This design was run with a modified .lib file in place of the original IHP SG13G2 PDK's. Gate delays, capacitances and power were changed (see the excerpt below), so these are not the results of the original IHP SG13G2. The PDK's .lef, .gds and wire RC files are unchanged.

## src/rtl/channel_scheduler.sv

```systemverilog
// Scope channel write scheduler: arbitrates per-channel sample writes and applies enable-mask changes at vblank.
// Build option CHAN_SCHED_FIXED_PRIO_EN selects lowest-index-wins arbitration instead of round-robin.
module channel_scheduler #(
  parameter int MAX_CHAN_COUNT = 10,
  parameter int SAMPLE_WIDTH   = 8,
  parameter int DEPTH          = 640,
  localparam int ADDR_W        = $clog2(DEPTH),
  localparam int CHAN_W        = $clog2(MAX_CHAN_COUNT)
) (
  input  logic                                   clk,
  input  logic                                   rst_n,
  input  logic                                   vblank,
  input  logic [MAX_CHAN_COUNT-1:0]              enable_toggle,
  input  logic [MAX_CHAN_COUNT-1:0]              sample_req,
  input  logic [MAX_CHAN_COUNT*SAMPLE_WIDTH-1:0] sample_data,
  output logic [MAX_CHAN_COUNT-1:0]              channel_enable,
  output logic [MAX_CHAN_COUNT-1:0]              grant,
  output logic                                   wr_en,
  output logic [CHAN_W-1:0]                      wr_chan,
  output logic [ADDR_W-1:0]                      wr_addr,
  output logic [SAMPLE_WIDTH-1:0]                wr_data,
  output logic                                   frame_update
);

  localparam logic [1:0] IDLE  = 2'd0;
  localparam logic [1:0] WRITE = 2'd1;
  localparam logic [1:0] APPLY = 2'd2;

  logic [1:0]                state;
  logic [MAX_CHAN_COUNT-1:0] pending;
  logic                      vblank_q;
  logic                      vb_flag;
  logic [ADDR_W-1:0]         wr_ptr [MAX_CHAN_COUNT];
  logic [MAX_CHAN_COUNT-1:0] eligible;
  logic [CHAN_W-1:0]         win_idx;
  logic                      win_found;
  logic                      vb_rise;
  logic                      vb_event;
  logic                      do_apply;

`ifndef CHAN_SCHED_FIXED_PRIO_EN
  logic [CHAN_W-1:0]         rr_start;
`endif

  assign eligible = sample_req & channel_enable;
  assign vb_rise  = vblank & ~vblank_q;
  // An edge seen during WRITE/APPLY stays live in vb_flag until IDLE consumes it or vblank drops.
  assign vb_event = vblank & (vb_rise | vb_flag);
  assign do_apply = (state == IDLE) && vb_event && (pending != channel_enable);

  always_comb begin
    win_found = 1'b0;
    win_idx   = '0;
`ifdef CHAN_SCHED_FIXED_PRIO_EN
    for (int unsigned i = 0; i < MAX_CHAN_COUNT; i++) begin
      if (!win_found && eligible[i]) begin
        win_found = 1'b1;
        win_idx   = CHAN_W'(i);
      end
    end
`else
    for (int unsigned i = 0; i < MAX_CHAN_COUNT; i++) begin
      int unsigned idx;
      idx = int'(rr_start) + i;
      if (idx >= MAX_CHAN_COUNT) idx = idx - MAX_CHAN_COUNT;
      if (!win_found && eligible[idx]) begin
        win_found = 1'b1;
        win_idx   = CHAN_W'(idx);
      end
    end
`endif
  end

  assign wr_en        = (state == WRITE);
  assign frame_update = (state == APPLY);
  assign grant        = {{(MAX_CHAN_COUNT-1){1'b0}}, wr_en} << wr_chan;

  always_ff @(posedge clk or negedge rst_n) begin
    if (!rst_n) begin
      state          <= IDLE;
      pending        <= '1;
      channel_enable <= '1;
      vblank_q       <= 1'b0;
      vb_flag        <= 1'b0;
      wr_chan        <= '0;
      wr_addr        <= '0;
      wr_data        <= '0;
`ifndef CHAN_SCHED_FIXED_PRIO_EN
      rr_start       <= '0;
`endif
      for (int unsigned i = 0; i < MAX_CHAN_COUNT; i++) wr_ptr[i] <= '0;
    end else begin
      pending  <= pending ^ enable_toggle;
      vblank_q <= vblank;
      if (!vblank || state == IDLE) vb_flag <= 1'b0;
      else if (vb_rise)             vb_flag <= 1'b1;

      case (state)
        IDLE: begin
          if (do_apply) begin
            // Mask is applied on entry so it is already visible during the frame_update cycle.
            channel_enable <= pending;
            for (int unsigned i = 0; i < MAX_CHAN_COUNT; i++)
              if (pending[i] && !channel_enable[i]) wr_ptr[i] <= '0;
            state <= APPLY;
          end else if (win_found) begin
            wr_chan <= win_idx;
            wr_addr <= wr_ptr[win_idx];
            wr_data <= sample_data[int'(win_idx)*SAMPLE_WIDTH +: SAMPLE_WIDTH];
            state   <= WRITE;
          end
        end
        WRITE: begin
          wr_ptr[wr_chan] <= (wr_addr == ADDR_W'(DEPTH-1)) ? '0 : wr_addr + 1'b1;
`ifndef CHAN_SCHED_FIXED_PRIO_EN
          rr_start <= (wr_chan == CHAN_W'(MAX_CHAN_COUNT-1)) ? '0 : wr_chan + 1'b1;
`endif
          state <= IDLE;
        end
        default: state <= IDLE;
      endcase
    end
  end

endmodule

```

## config.mk

```make
export PLATFORM = ihp-sg13g2
export DESIGN_NAME = channel_scheduler
export DESIGN_NICKNAME = d
export VERILOG_FILES = /design/src/rtl/channel_scheduler.sv
export SDC_FILE = /design/constraint.sdc
export NUM_CORES = 1
export LEC_CHECK = 0
export ABC_AREA = 1
export BUFFER_PORTS_ARGS = -buffer_cell sg13g2_buf_2
export CAP_MARGIN = 20
export CORE_MARGIN = 20
export CORE_UTILIZATION = 59
export DETAILED_ROUTE_END_ITERATION = 10
export LIB_FILES = /design/modified/sg13g2_stdcell_typ_1p20V_25C.lib
export PLACE_DENSITY = 0.78
export SYNTH_ARGS = -nofsm -noshare
export SYNTH_HDL_FRONTEND = slang
export SYNTH_SLANG_ARGS = --single-unit
```

## constraint.sdc

```tcl
create_clock -name clk -period 2.24 [get_ports clk]
set_clock_uncertainty 0.2 [all_clocks]
set_input_delay 0.112 -clock clk [delete_from_list [all_inputs] [get_ports clk]]
set_output_delay 0.112 -clock clk [all_outputs]
set_load 0.05 [all_outputs]
```

## ihp-sg13g2_excerpts/config.mk

```make
# Some lines of ihp-sg13g2/config.mk
# A value set with ?= is a default, which the design's own settings replace.
export DONT_USE_CELLS += \
sg13g2_lgcp_1 \
sg13g2_sighold \
sg13g2_slgcp_1 \
sg13g2_dfrbp_2
export MIN_ROUTING_LAYER    ?= Metal2
export MAX_ROUTING_LAYER    ?= Metal5
```

## ihp-sg13g2_excerpts/tech.lef

```lef
# Some lines of ihp-sg13g2/lef/sg13g2_tech.lef
LAYER Metal2
  TYPE ROUTING ;
  DIRECTION VERTICAL ;
  PITCH 0.48 ;
  WIDTH 0.20 ;
END Metal2
LAYER Metal3
  TYPE ROUTING ;
  DIRECTION HORIZONTAL ;
  PITCH 0.42 ;
  WIDTH 0.20 ;
END Metal3
LAYER Metal4
  TYPE ROUTING ;
  DIRECTION VERTICAL ;
  PITCH 0.48 ;
  WIDTH 0.20 ;
END Metal4
LAYER Metal5
  TYPE ROUTING ;
  DIRECTION HORIZONTAL ;
  PITCH 0.42 ;
  WIDTH 0.20 ;
END Metal5
# Some lines of ihp-sg13g2/lef/sg13g2_stdcell.lef
SITE CoreSite
  CLASS CORE ;
  SIZE 0.48 BY 3.78 ;
END CoreSite
```

## ihp-sg13g2_excerpts/setRC.tcl

```tcl
# Some lines of ihp-sg13g2/setRC.tcl
# kohm/um and pF/um, for estimates until the routed wires are extracted.
set_layer_rc -layer Metal2 -resistance 2.53519E-03 -capacitance 1.69121E-04
set_layer_rc -layer Metal3 -resistance 1.54329E-03 -capacitance 1.82832E-04
set_layer_rc -layer Metal4 -resistance 6.31424E-04 -capacitance 1.66454E-04
set_layer_rc -layer Metal5 -resistance 6.84051E-04 -capacitance 8.57431E-05
set_wire_rc -signal -resistance 2.07259E-03 -capacitance 1.73072E-04
set_wire_rc -clock -resistance 2.48603E-03 -capacitance 1.44812E-04
```

## ihp-sg13g2_excerpts/modified/cells.lib

```liberty
/* modified .lib: these are not the original PDK's values */
/* An excerpt, not the whole library; the values are the modified ones that the flow read. Cells:
   for some kinds of gate, the type with the most instances after synthesis of run 1. Some cells of
   the worst setup path after synthesis of run 1 are included. Delay tables are given for some arcs
   of that path, cut to the rows and columns near its slews and loads. The other tables are samples,
   cut to their first index points. Other cells, attributes and tables are omitted. */
/* /design/modified/sg13g2_stdcell_typ_1p20V_25C.lib (modified) */
library (sg13g2_stdcell_typ_1p20V_25C) {
  delay_model : table_lookup;
  capacitive_load_unit (1,pf);
  leakage_power_unit : "1pW";
  time_unit : "1ns";
  voltage_unit : "1V";
  input_threshold_pct_fall : 50;
  input_threshold_pct_rise : 50;
  nom_voltage : 1.2;
  output_threshold_pct_fall : 50;
  output_threshold_pct_rise : 50;
  slew_lower_threshold_pct_fall : 20;
  slew_lower_threshold_pct_rise : 20;
  slew_upper_threshold_pct_fall : 80;
  slew_upper_threshold_pct_rise : 80;
  power_lut_template (POWER_7x7ds1) {
    variable_1 : input_transition_time;
    variable_2 : total_output_net_capacitance;
  }
  lu_table_template (TIMING_DELAY_7x7ds1) {
    variable_1 : input_net_transition;
    variable_2 : total_output_net_capacitance;
  }
  power_lut_template (passive_POWER_7x1ds1) {
    variable_1 : input_transition_time;
  }
  cell (sg13g2_a22oi_1) {
    area : 10.8486;
    cell_leakage_power : 294.394;
    pin (Y) {
      direction : "output";
      function : "!((A1*A2)+(B1*B2))";
      timing () {
        related_pin : "A1";
        timing_sense : negative_unate;
        timing_type : combinational;
        cell_rise (TIMING_DELAY_7x7ds1) {
          index_1 ("0.0186, 0.0966, 0.174");
          index_2 ("0.001, 0.0234");
          values ( \
            "0.0421787, 0.144729", \
            "0.0639818, 0.170708", \
            "0.0769474, 0.192332" \
          );
        }
      }
    }
    pin (A1) {
      direction : "input";
      capacitance : 0.00270014;
    }
    pin (A2) {
      direction : "input";
      capacitance : 0.00269325;
    }
    pin (B1) {
      direction : "input";
      capacitance : 0.00264295;
    }
    pin (B2) {
      direction : "input";
      capacitance : 0.00262339;
    }
  }
  cell (sg13g2_buf_1) {
    area : 7.2576;
    cell_leakage_power : 118.039;
    pin (X) {
      direction : "output";
      function : "A";
    }
    pin (A) {
      direction : "input";
      capacitance : 0.00162964;
    }
  }
  cell (sg13g2_buf_2) {
    area : 9.072;
    pin (X) {
      direction : "output";
      function : "A";
      timing () {
        related_pin : "A";
        timing_sense : positive_unate;
        timing_type : combinational;
        cell_rise (TIMING_DELAY_7x7ds1) {
          index_1 ("0.0186, 0.0966");
          index_2 ("0.001, 0.0468");
          values ( \
            "0.0515828, 0.116106", \
            "0.0860277, 0.151545" \
          );
        }
      }
    }
    pin (A) {
      direction : "input";
      capacitance : 0.00188587;
    }
  }
  cell (sg13g2_dfrbpq_1) {
    area : 48.9888;
    cell_leakage_power : 929.139;
    pin (Q) {
      direction : "output";
      function : "IQ";
      timing () {
        related_pin : "CLK";
        timing_sense : non_unate;
        timing_type : rising_edge;
        cell_rise (TIMING_DELAY_7x7ds1) {
          index_1 ("0.0186, 0.0966, 0.174");
          index_2 ("0.001, 0.0234, 0.039");
          values ( \
            "0.131302, 0.186107, 0.222492", \
            "0.162862, 0.21815, 0.254633", \
            "0.184424, 0.23961, 0.276084" \
          );
        }
      }
    }
    pin (CLK) {
      direction : "input";
      capacitance : 0.00229883;
      internal_power () {
        rise_power (passive_POWER_7x1ds1) {
          index_1 ("0.0186, 0.0966");
          values ( \
            "0.0142504, 0.013752" \
          );
        }
      }
    }
    pin (D) {
      direction : "input";
      capacitance : 0.00117828;
    }
    pin (RESET_B) {
      direction : "input";
      capacitance : 0.00422193;
    }
    ff (IQ,IQN) {
      clear : "RESET_B'";
      clocked_on : "CLK";
      next_state : "D";
    }
  }
  cell (sg13g2_inv_1) {
    area : 5.4432;
    cell_leakage_power : 83.7943;
    pin (Y) {
      direction : "output";
      function : "!(A)";
    }
    pin (A) {
      direction : "input";
      capacitance : 0.00200722;
    }
  }
  cell (sg13g2_inv_2) {
    area : 7.2576;
    pin (Y) {
      direction : "output";
      function : "!(A)";
      timing () {
        related_pin : "A";
        timing_sense : negative_unate;
        timing_type : combinational;
        cell_rise (TIMING_DELAY_7x7ds1) {
          index_1 ("0.0186, 0.0966");
          index_2 ("0.001, 0.0468");
          values ( \
            "0.0126961, 0.0598545", \
            "0.0239011, 0.0899684" \
          );
        }
      }
    }
    pin (A) {
      direction : "input";
      capacitance : 0.00397242;
    }
  }
  cell (sg13g2_nand2_1) {
    area : 7.2576;
    cell_leakage_power : 157.616;
    pin (Y) {
      direction : "output";
      function : "!(A*B)";
      internal_power () {
        related_pin : "B";
        rise_power (POWER_7x7ds1) {
          index_1 ("0.0186, 0.0966, 0.174");
          index_2 ("0.001, 0.0234");
          values ( \
            "0.0028005, 0.00301232", \
            "0.00258148, 0.00281688", \
            "0.00274851, 0.00272835" \
          );
        }
      }
    }
    pin (A) {
      direction : "input";
      capacitance : 0.0024819;
    }
    pin (B) {
      direction : "input";
      capacitance : 0.00256118;
    }
  }
  cell (sg13g2_nand3_1) {
    area : 9.072;
    pin (Y) {
      direction : "output";
      function : "!(A*B*C)";
      timing () {
        related_pin : "B";
        timing_sense : negative_unate;
        timing_type : combinational;
        cell_rise (TIMING_DELAY_7x7ds1) {
          index_1 ("0.0186, 0.0966");
          index_2 ("0.001, 0.0234");
          values ( \
            "0.0212668, 0.0670286", \
            "0.0410738, 0.0982246" \
          );
        }
      }
    }
    pin (A) {
      direction : "input";
      capacitance : 0.0024766;
    }
    pin (B) {
      direction : "input";
      capacitance : 0.00258816;
    }
    pin (C) {
      direction : "input";
      capacitance : 0.00256209;
    }
  }
  cell (sg13g2_nor2_1) {
    area : 7.2576;
    cell_leakage_power : 145.116;
    pin (Y) {
      direction : "output";
      function : "!(A+B)";
      timing () {
        related_pin : "A";
        timing_sense : negative_unate;
        timing_type : combinational;
        cell_rise (TIMING_DELAY_7x7ds1) {
          index_1 ("0.0186, 0.0966");
          index_2 ("0.001, 0.0234");
          values ( \
            "0.0503375, 0.2075", \
            "0.0787327, 0.244848" \
          );
        }
      }
    }
    pin (A) {
      direction : "input";
      capacitance : 0.00234132;
    }
    pin (B) {
      direction : "input";
      capacitance : 0.00224768;
    }
  }
  cell (sg13g2_o21ai_1) {
    area : 9.072;
    cell_leakage_power : 158.3;
    pin (Y) {
      direction : "output";
      function : "!((A1+A2)*B1)";
      timing () {
        related_pin : "A1";
        timing_sense : negative_unate;
        timing_type : combinational;
        cell_rise (TIMING_DELAY_7x7ds1) {
          index_1 ("0.0186, 0.0966, 0.174");
          index_2 ("0.001, 0.0234, 0.039");
          values ( \
            "0.0521364, 0.174429, 0.258168", \
            "0.0743717, 0.199705, 0.283664", \
            "0.0888295, 0.221337, 0.305603" \
          );
        }
      }
      internal_power () {
        related_pin : "B1";
        rise_power (POWER_7x7ds1) {
          index_1 ("0.0186, 0.0966");
          index_2 ("0.001, 0.0234");
          values ( \
            "0.00138091, 0.00179967", \
            "0.00125586, 0.00160722" \
          );
        }
      }
    }
    pin (A1) {
      direction : "input";
      capacitance : 0.00293325;
    }
    pin (A2) {
      direction : "input";
      capacitance : 0.00290632;
    }
    pin (B1) {
      direction : "input";
      capacitance : 0.00279238;
    }
  }
  cell (sg13g2_or4_1) {
    area : 14.5152;
    cell_leakage_power : 139.002;
    pin (X) {
      direction : "output";
      function : "(A+B+C+D)";
      timing () {
        related_pin : "A";
        timing_sense : positive_unate;
        timing_type : combinational;
        cell_rise (TIMING_DELAY_7x7ds1) {
          index_1 ("0.0186, 0.0966, 0.174");
          index_2 ("0.001, 0.0234");
          values ( \
            "0.089166, 0.181092", \
            "0.146032, 0.237756", \
            "0.185327, 0.278681" \
          );
        }
      }
    }
    pin (A) {
      direction : "input";
      capacitance : 0.00263961;
    }
    pin (B) {
      direction : "input";
      capacitance : 0.00254709;
    }
    pin (C) {
      direction : "input";
      capacitance : 0.00251368;
    }
    pin (D) {
      direction : "input";
      capacitance : 0.00242994;
    }
  }
  cell (sg13g2_xor2_1) {
    area : 14.5152;
    cell_leakage_power : 269.833;
    pin (X) {
      direction : "output";
      function : "(A^B)";
      timing () {
        related_pin : "A";
        timing_sense : non_unate;
        timing_type : combinational;
        cell_rise (TIMING_DELAY_7x7ds1) {
          index_1 ("0.0186, 0.0966, 0.174");
          index_2 ("0.001, 0.0234");
          values ( \
            "0.0446319, 0.144907", \
            "0.0663781, 0.170063", \
            "0.079686, 0.191239" \
          );
        }
      }
    }
    pin (A) {
      direction : "input";
      capacitance : 0.0042515;
    }
    pin (B) {
      direction : "input";
      capacitance : 0.00380035;
    }
  }
}
```

Results with the modified .lib:
Cells and area after synthesis of run 1, for the excerpt's cell types:

Cells by type
* nand2_1: count 341, total area 2474.8 um2
* inv_1: count 201, total area 1094.1 um2
* nand3_1: count 180, total area 1633.0 um2
* o21ai_1: count 158, total area 1433.4 um2
* dfrbpq_1: count 150, total area 7348.3 um2
* buf_1: count 58, total area 420.9 um2
* a22oi_1: count 18, total area 195.3 um2
* xor2_1: count 14, total area 203.2 um2
* nor2_1: count 10, total area 72.6 um2
* buf_2: count 8, total area 72.6 um2
* inv_2: count 7, total area 50.8 um2
* or4_1: count 1, total area 14.5 um2
* other types (13): count 282, total area 3423.8 um2
* total: count 1428, total area 18437.3 um2

Worst setup path after synthesis of run 1, arc by arc:

OpenSTA, ideal clock, no wires.

* path type: register -> register
* launch clock arrival: 0.0000 ns

Arc by arc
* dfrbpq_1: timing arc CLK to Q, edges rise to rise, input slew 0.0000 ns, load 0.0019 pF, arc delay 0.1260 ns, arrival at the output 0.1260 ns
* buf_2: timing arc A to X, edges rise to rise, input slew 0.0174 ns, load 0.0116 pF, arc delay 0.0659 ns, arrival at the output 0.1919 ns
* inv_1: timing arc A to Y, edges rise to fall, input slew 0.0326 ns, load 0.0549 pF, arc delay 0.1069 ns, arrival at the output 0.2988 ns
* nand3_1: timing arc A to Y, edges fall to rise, input slew 0.1210 ns, load 0.0051 pF, arc delay 0.0501 ns, arrival at the output 0.3489 ns
* nand2_2: timing arc B to Y, edges rise to fall, input slew 0.0392 ns, load 0.0126 pF, arc delay 0.0474 ns, arrival at the output 0.3964 ns
* inv_1: timing arc A to Y, edges fall to rise, input slew 0.0378 ns, load 0.0025 pF, arc delay 0.0213 ns, arrival at the output 0.4177 ns
* nand2_1: timing arc A to Y, edges rise to fall, input slew 0.0160 ns, load 0.0025 pF, arc delay 0.0257 ns, arrival at the output 0.4434 ns
* nand3_1: timing arc B to Y, edges fall to rise, input slew 0.0211 ns, load 0.0052 pF, arc delay 0.0305 ns, arrival at the output 0.4739 ns
* nand3_1: timing arc A to Y, edges rise to fall, input slew 0.0308 ns, load 0.0049 pF, arc delay 0.0518 ns, arrival at the output 0.5257 ns
* nand2_1: timing arc A to Y, edges fall to rise, input slew 0.0480 ns, load 0.0133 pF, arc delay 0.0507 ns, arrival at the output 0.5764 ns
* nand3_1: timing arc C to Y, edges rise to fall, input slew 0.0493 ns, load 0.0087 pF, arc delay 0.0826 ns, arrival at the output 0.6590 ns
* inv_2: timing arc A to Y, edges fall to rise, input slew 0.0706 ns, load 0.0102 pF, arc delay 0.0321 ns, arrival at the output 0.6912 ns
* [7 not listed]
* buf_4: timing arc A to X, edges fall to fall, input slew 0.0148 ns, load 0.0121 pF, arc delay 0.0629 ns, arrival at the output 0.9926 ns
* nand3_1: timing arc C to Y, edges fall to rise, input slew 0.0224 ns, load 0.0063 pF, arc delay 0.0347 ns, arrival at the output 1.0273 ns
* buf_8: timing arc A to X, edges rise to rise, input slew 0.0329 ns, load 0.0153 pF, arc delay 0.0629 ns, arrival at the output 1.0903 ns
* buf_16: timing arc A to X, edges rise to rise, input slew 0.0201 ns, load 0.0599 pF, arc delay 0.0629 ns, arrival at the output 1.1532 ns
* buf_16: timing arc A to X, edges rise to rise, input slew 0.0265 ns, load 0.0491 pF, arc delay 0.0638 ns, arrival at the output 1.2170 ns
* nand2b_2: timing arc B to Y, edges rise to fall, input slew 0.0244 ns, load 0.0024 pF, arc delay 0.0233 ns, arrival at the output 1.2402 ns
* nand3_1: timing arc A to Y, edges fall to rise, input slew 0.0176 ns, load 0.0025 pF, arc delay 0.0213 ns, arrival at the output 1.2616 ns
* nand2_1: timing arc A to Y, edges rise to fall, input slew 0.0270 ns, load 0.0024 pF, arc delay 0.0279 ns, arrival at the output 1.2895 ns
* nand2_1: timing arc A to Y, edges fall to rise, input slew 0.0204 ns, load 0.0027 pF, arc delay 0.0202 ns, arrival at the output 1.3097 ns
* nand2_1: timing arc B to Y, edges rise to fall, input slew 0.0174 ns, load 0.0047 pF, arc delay 0.0361 ns, arrival at the output 1.3458 ns
* nand2_2: timing arc A to Y, edges fall to rise, input slew 0.0281 ns, load 0.0049 pF, arc delay 0.0206 ns, arrival at the output 1.3664 ns
* nand2_2: timing arc A to Y, edges rise to fall, input slew 0.0227 ns, load 0.0012 pF, arc delay 0.0211 ns, arrival at the output 1.3874 ns

* data arrival time: 1.3874 ns
* required time: 1.9424 ns
* slack: 0.5550 ns

Results with the modified .lib:
==> results of run 1 <==
## worst paths after layout
| check | from | endpoint | slack (ns) | depth (start not counted) |
|---|---|---|---|---|
| setup / recovery | rr_start[3] | wr_data[1] | 0.15 | 24 |
| hold / removal | pending[4] | pending[4] | 0.02 | 1 |
| setup reg to reg | rr_start[3] | wr_data[1] | 0.15 | 24 |
| hold reg to reg | pending[4] | pending[4] | 0.02 | 1 |
| max in group asynchronous | rst_n | wr_ptr[11] | 1.01 | 5 |
| min in group asynchronous | rst_n | pending[9] | 0.15 | 2 |
## worst max-delay path, stage by stage, from the launching register on
cell      delay, ns
dfrbpq_1       0.20
inv_4          0.04
buf_1          0.11
nand2_2        0.07
nand2_1        0.05
inv_1          0.02
nand3_1        0.03
nand3_1        0.07
nand2_1        0.06
nand3_1        0.11
inv_2          0.04
nand4_1        0.07
inv_2          0.04
nand3_1        0.05
inv_2          0.03
nand4_1        0.06
buf_2          0.11
nand3_1        0.05
buf_2          0.12
buf_1          0.16
nand2b_1       0.09
nand3_1        0.04
nand3_1        0.10
nand3_1        0.04
nand2_1        0.03
## registers in the layout, summed over array words and instances (netlist names)
name and cells:
wr_ptr 100, channel_enable 10, pending 10, wr_addr 10, wr_data 8, rr_start 4, wr_chan 4, state 2
vb_flag 1, vblank_q 1
## layout make-up
type | count | area (um2) | share of cell area (%)
multi-input combinational | 962 | 8530 | 37.4
sequential | 150 | 7350 | 32.3
timing repair buffer | 393 | 4000 | 17.5
clock buffer | 59 | 1650 | 7.23
inverter | 218 | 1270 | 5.56
## kinds of logic (layout without fill, tap and decap cells)
kind of cell,Yosys count,in the layout,synth area share (%)
simple gates,742,742,34.5
buf+inv,316,670,13.9
compound gates,202,202,10.3
xor+xnor,18,18,1.42
flops,150,150,39.9
## placed cells by master, fill, tap and decap left out
master / Yosys / final
nand4_1: 76 / 76
nand2b_2: 11 / 11
a21oi_1: 14 / 14
inv_4: 8 / 8
nand3b_1: 3 / 3
buf_4: 9 / 12
a22oi_1: 18 / 18
buf_2: 8 / 164
dlygate4sd3_1: 0 / 92
buf_8: 17 / 33
nand3_1: 180 / 180
nand2_1: 341 / 340
dfrbpq_2: 0 / 3
nor2_1: 10 / 10
nand2_2: 25 / 26
inv_2: 7 / 7
xor2_1: 14 / 14
inv_8: 2 / 2
a21o_1: 12 / 12
inv_1: 201 / 201
nand2b_1: 95 / 95
or4_1: 1 / 1
buf_1: 58 / 135
o21ai_1: 158 / 158
dfrbpq_1: 150 / 147
xnor2_1: 4 / 4
buf_16: 6 / 16
## routing by layer
metal   part of all wire, %  GRT usage, %  vias up
Metal1                    -             -     5419
Metal2                   49          35.6     5308
Metal3                   40          19.2      676
Metal4                   11          1.99       17
Metal5                 0.22             0        -
## what timing repair did
action / in CTS / in global routing
hold endpoints to repair: 37 / 0
setup buffers: 0 / 5
setup endpoints to repair: 0 / 18
gates resized for setup: 0 / 15
hold buffers: 92 / 0
## metrics by stage
stage	TNS (ns)	hold slack [ns]	util, %	cells	instance area (um2)
6_report	0	0.0156	74.4	1782	22800
5_1_grt	-0.0460	0.0283	74.4	1782	22800
4_1_cts	0	0.0169	74.2	1777	22700
3_5_place_dp	0	0.00819	63.9	1626	19600
3_3_place_gp	0	0.0100	63.9	1626	19600
2_1_floorplan	0	-0.0609	-	1428	18400
==> flow_metrics.env, run 1 <==
export IMPL_synth_top_area_cell="dfrbpq_1"
export IMPL_status="complete, but fails checks"
export IMPL_synth_seq_area_share_pct=39.9
export IMPL_dpl_worst_slack_ns=0.0896
export IMPL_route_metal4_wl_um=5350
export IMPL_die_h_um=217
export IMPL_n_tap_cell=0
export IMPL_grt_pass1_wl_um=75200
export IMPL_cp_end_kind="register"
export IMPL_drtIter0Drc=860
export IMPL_cp_start_kind="register"
export IMPL_yosys_top_cells_count="341 x nand2_1, 201 x inv_1, 180 x nand3_1"
export IMPL_ys_flop_type="dfrbpq_1"
export IMPL_maxCapViolations=0
export IMPL_grt_max_degree=17
export IMPL_synth_top_area_share_pct=39.9
export IMPL_antenna_found_initial=0
export IMPL_route_metal3_wl_um=19500
export IMPL_synth_avg_cell_area_um2=12.9
export IMPL_viasPerCell=6.41
export IMPL_n_antenna_cell=0
export IMPL_synth_cells=1428
export IMPL_fillCellCount=1370
export IMPL_gp_congestion=0.599
export IMPL_grt_pass1_vias=10800
export IMPL_fin_crit_ns=2.09
export IMPL_layout_drive_gt1_share_pct=15.8
export IMPL_ys_types=25
export IMPL_required_ns=2.24
export IMPL_num_vias=11400
export IMPL_die_area_um2=47000
export IMPL_route_detailed_drc=0
export IMPL_numCtsBuffers=49
export IMPL_cp_max_fo=8
export IMPL_slew_headroom_pct=89.9
export IMPL_worstSetupPathType="reg -> reg"
export IMPL_worstMarginPinSlew_ns=0.254
export IMPL_ys_seq_elements=150
export IMPL_yosysWarnings=1
export IMPL_clock_sink_count=150
export IMPL_layout_nets=1877
export IMPL_core_um2=30600
export IMPL_post_synth_top_count_cell="nand2_1"
export IMPL_clock_root_buffer="buf_8"
export IMPL_clk_latency_ns=0.30
export IMPL_finalCritPeriodShare_pct=93.4
export IMPL_io_pins=147
export IMPL_slew_viol_final=0
export IMPL_clk_pin_slew_ns=0.02
export IMPL_arrival_ns=2.09
export IMPL_rows=46
export IMPL_io_buffers=146
export IMPL_dp_hpwl_um=34000
export IMPL_initial_core_util_pct=60.2
export IMPL_setup_viol=0
export IMPL_hold_viol_final=0
export IMPL_worst_slack_ns=0.148
export IMPL_ys_top_cells_by_area="dfrbpq_1 40%, nand2_1 13%, nand3_1 8.9%, o21ai_1 7.8%, inv_1 5.9%"
export IMPL_tritoncts="built"
export IMPL_synth_nets=1531
export IMPL_cts_buffer_depth=3
export IMPL_metal2_length_um=23600
export IMPL_overflow=0
export IMPL_drt_wl_total_um=48600
export IMPL_drtAntennaViolNets=0
export IMPL_syn_area_um2=18400
export IMPL_holdCritPathClass="reg -> reg"
export IMPL_drv_fanout=1
export IMPL_wl_per_cell_um=27.3
export IMPL_failed_checks="max-fanout violations"
export IMPL_dieWidth_um=217
export IMPL_syn_to_final_growth_pct=23.6
export IMPL_h_tree_depth=5
export IMPL_grt_usage_pct=13.7
export IMPL_max_freq_mhz=478
export IMPL_firstDrtPassIters=4
Power of run 1 is not shown: default switching activity piles up to over one toggle a cycle in this logic, so the estimate is an artifact.
==> run 2: changes to the inputs <==
- BUFFER_PORTS_ARGS: -buffer_cell sg13g2_buf_2 -> -buffer_cell sg13g2_buf_4
- CORE_UTILIZATION: 59 -> 54
- PLACE_DENSITY: 0.78 -> 0.75
- clock period: 2.24 -> 1.9 ns (I/O delays scaled with it)
Results with the modified .lib:
==> flow_metrics.env, run 2 (synthesis gave the netlist of run 1 again) <==
export IMPL_reg2reg_to="wr_addr[6]"
export IMPL_drt_wl_total_um=50600
export IMPL_numCtsBuffers=49
export IMPL_gp_congestion=0.584
export IMPL_syn_to_final_growth_pct=35.9
export IMPL_clk_latency_ns=0.30
export IMPL_min_to="pending[1]"
export IMPL_drv_fanout=1
export IMPL_drtAntennaViolNets=0
export IMPL_arrival_ns=1.93
export IMPL_io_buffers=146
export IMPL_initial_core_util_pct=55.1
export IMPL_fin_tns_setup_ns=-0.169
export IMPL_setup_viol=11
export IMPL_dp_hpwl_um=36500
export IMPL_max_freq_mhz=517
export IMPL_reg2reg_slack_ns=-0.03
export IMPL_holdCritPathClass="reg -> reg"
export IMPL_top_register="wr_ptr"
export IMPL_tritoncts="built"
export IMPL_worstMarginPinSlew_ns=0.349
export IMPL_num_vias=11700
export IMPL_worstSetupPathType="reg -> reg"
export IMPL_layout_drive_gt1_share_pct=19.7
export IMPL_final_common_cell="nand2_1"
export IMPL_grt_max_degree=17
export IMPL_route_detailed_drc=0
export IMPL_grt_pass1_vias=11300
export IMPL_die_h_um=225
export IMPL_cp_start_kind="register"
export IMPL_reg2reg_from="rr_start[1]"
export IMPL_layout_nets=2018
export IMPL_clock_sink_count=150
export IMPL_dieWidth_um=225
export IMPL_firstDrtPassIters=5
export IMPL_required_ns=1.90
export IMPL_cp_end_kind="register"
export IMPL_h_tree_depth=5
export IMPL_worst_slack_ns=-0.0341
export IMPL_crit_slowest_cell="dfrbpq_2"
export IMPL_grt_pass1_wl_um=77500
export IMPL_n_antenna_cell=0
export IMPL_grt_usage_pct=13.0
export IMPL_crit_top_cell="nand3_1"
export IMPL_io_pins=147
export IMPL_maxCapViolations=0
export IMPL_clock_root_buffer="buf_8"
export IMPL_fin_crit_ns=1.93
export IMPL_die_area_um2=50500
export IMPL_hold_viol_final=0
export IMPL_clk_pin_slew_ns=0.02
export IMPL_finalCritPeriodShare_pct=102
export IMPL_core_um2=33400
export IMPL_antenna_found_initial=0
export IMPL_critical_path_max_stage_delay_ns=0.19
export IMPL_largest_reg_flops=100
export IMPL_min_path_cells=1
export IMPL_status="complete, but fails checks"
export IMPL_drtIter0Drc=704
export IMPL_cts_buffer_depth=3
export IMPL_n_tap_cell=0
export IMPL_slew_viol_final=0
export IMPL_failed_checks="max-fanout violations, negative setup slack"
export IMPL_layout_common_cells="331 x nand2_1, 198 x inv_1, 195 x buf_1, 180 x nand3_1, 175 x buf_4"
export IMPL_min_from="pending[1]"
export IMPL_rows=48
export IMPL_viasPerCell=6.09
export IMPL_cp_max_fo=6
export IMPL_slew_headroom_pct=86.1
export IMPL_rsz0062_at_grt="true"
export IMPL_r2r_cells=27
export IMPL_wl_per_cell_um=26.3
export IMPL_overflow=0
## run 2: final cells by class
cell class / instances / area [um2]
inverters: 218 / 1270
flip-flops and latches: 150 / 7360
repair buffers: 534 / 6220
clock buffers: 59 / 1650
multi-input cells: 962 / 8570
fillers: 1476 / 8380
## run 2: worst max-delay path by stage
stage | startpoint | depth (start not counted) | slack [ns] | to
after global routing | rr_start[1] | 24 | -0.18 | wr_data[1]
final | rr_start[1] | 27 | -0.03 | wr_addr[6]
after CTS | rr_start[0] | 19 | 0.02 | wr_addr[6]
after floorplan | channel_enable[5] | 30 | 0.21 | wr_addr[8]
after global placement | rr_start[0] | 28 | -0.07 | wr_data[3]
after detailed placement | rr_start[0] | 26 | -0.13 | wr_data[3]
## run 2: through the flow
step	setup WS, ns	util, %	cell area, um2	hold slack [ns]	std cells
after floorplan	0.215	-	18400	-0.0779	1428
after global placement	-0.0678	63.8	21300	-0.0142	1743
after detailed placement	-0.127	63.8	21300	-0.0131	1743
after CTS	0.0197	73.8	24700	0.0173	1907
after global routing	-0.178	74.9	25100	0.00137	1923
final	-0.0341	74.9	25100	0.0150	1923
## run 2: critical path: cells and delay by family, from the launching register on
kind,cells,cell delay [ns]
buffers and inverters,10,0.56
AND/OR/NAND/NOR,17,0.87
flip-flops,1,0.19
## run 2: repair_timing
item / CTS / global route
endpoints found under the setup margin: 18 / 59
resized for setup: 20 / 58
setup buffers: 13 / 17
hold buffers: 92 / 0
hold endpoints to repair: 48 / 0
pin swaps: 7 / 34
## run 2: routing by layer
| metal | routed length (um) | vias to the layer above | track usage (%) | part of all wire (%) |
|---|---|---|---|---|
| Metal1 | - | 5695 | - | - |
| Metal2 | 25600 | 5437 | 32.9 | 51 |
| Metal3 | 21300 | 564 | 19.6 | 42 |
| Metal4 | 3680 | 11 | 1.04 | 7.3 |
| Metal5 | 54 | - | 0 | 0.11 |
Power of run 2 is left out for the same reason.
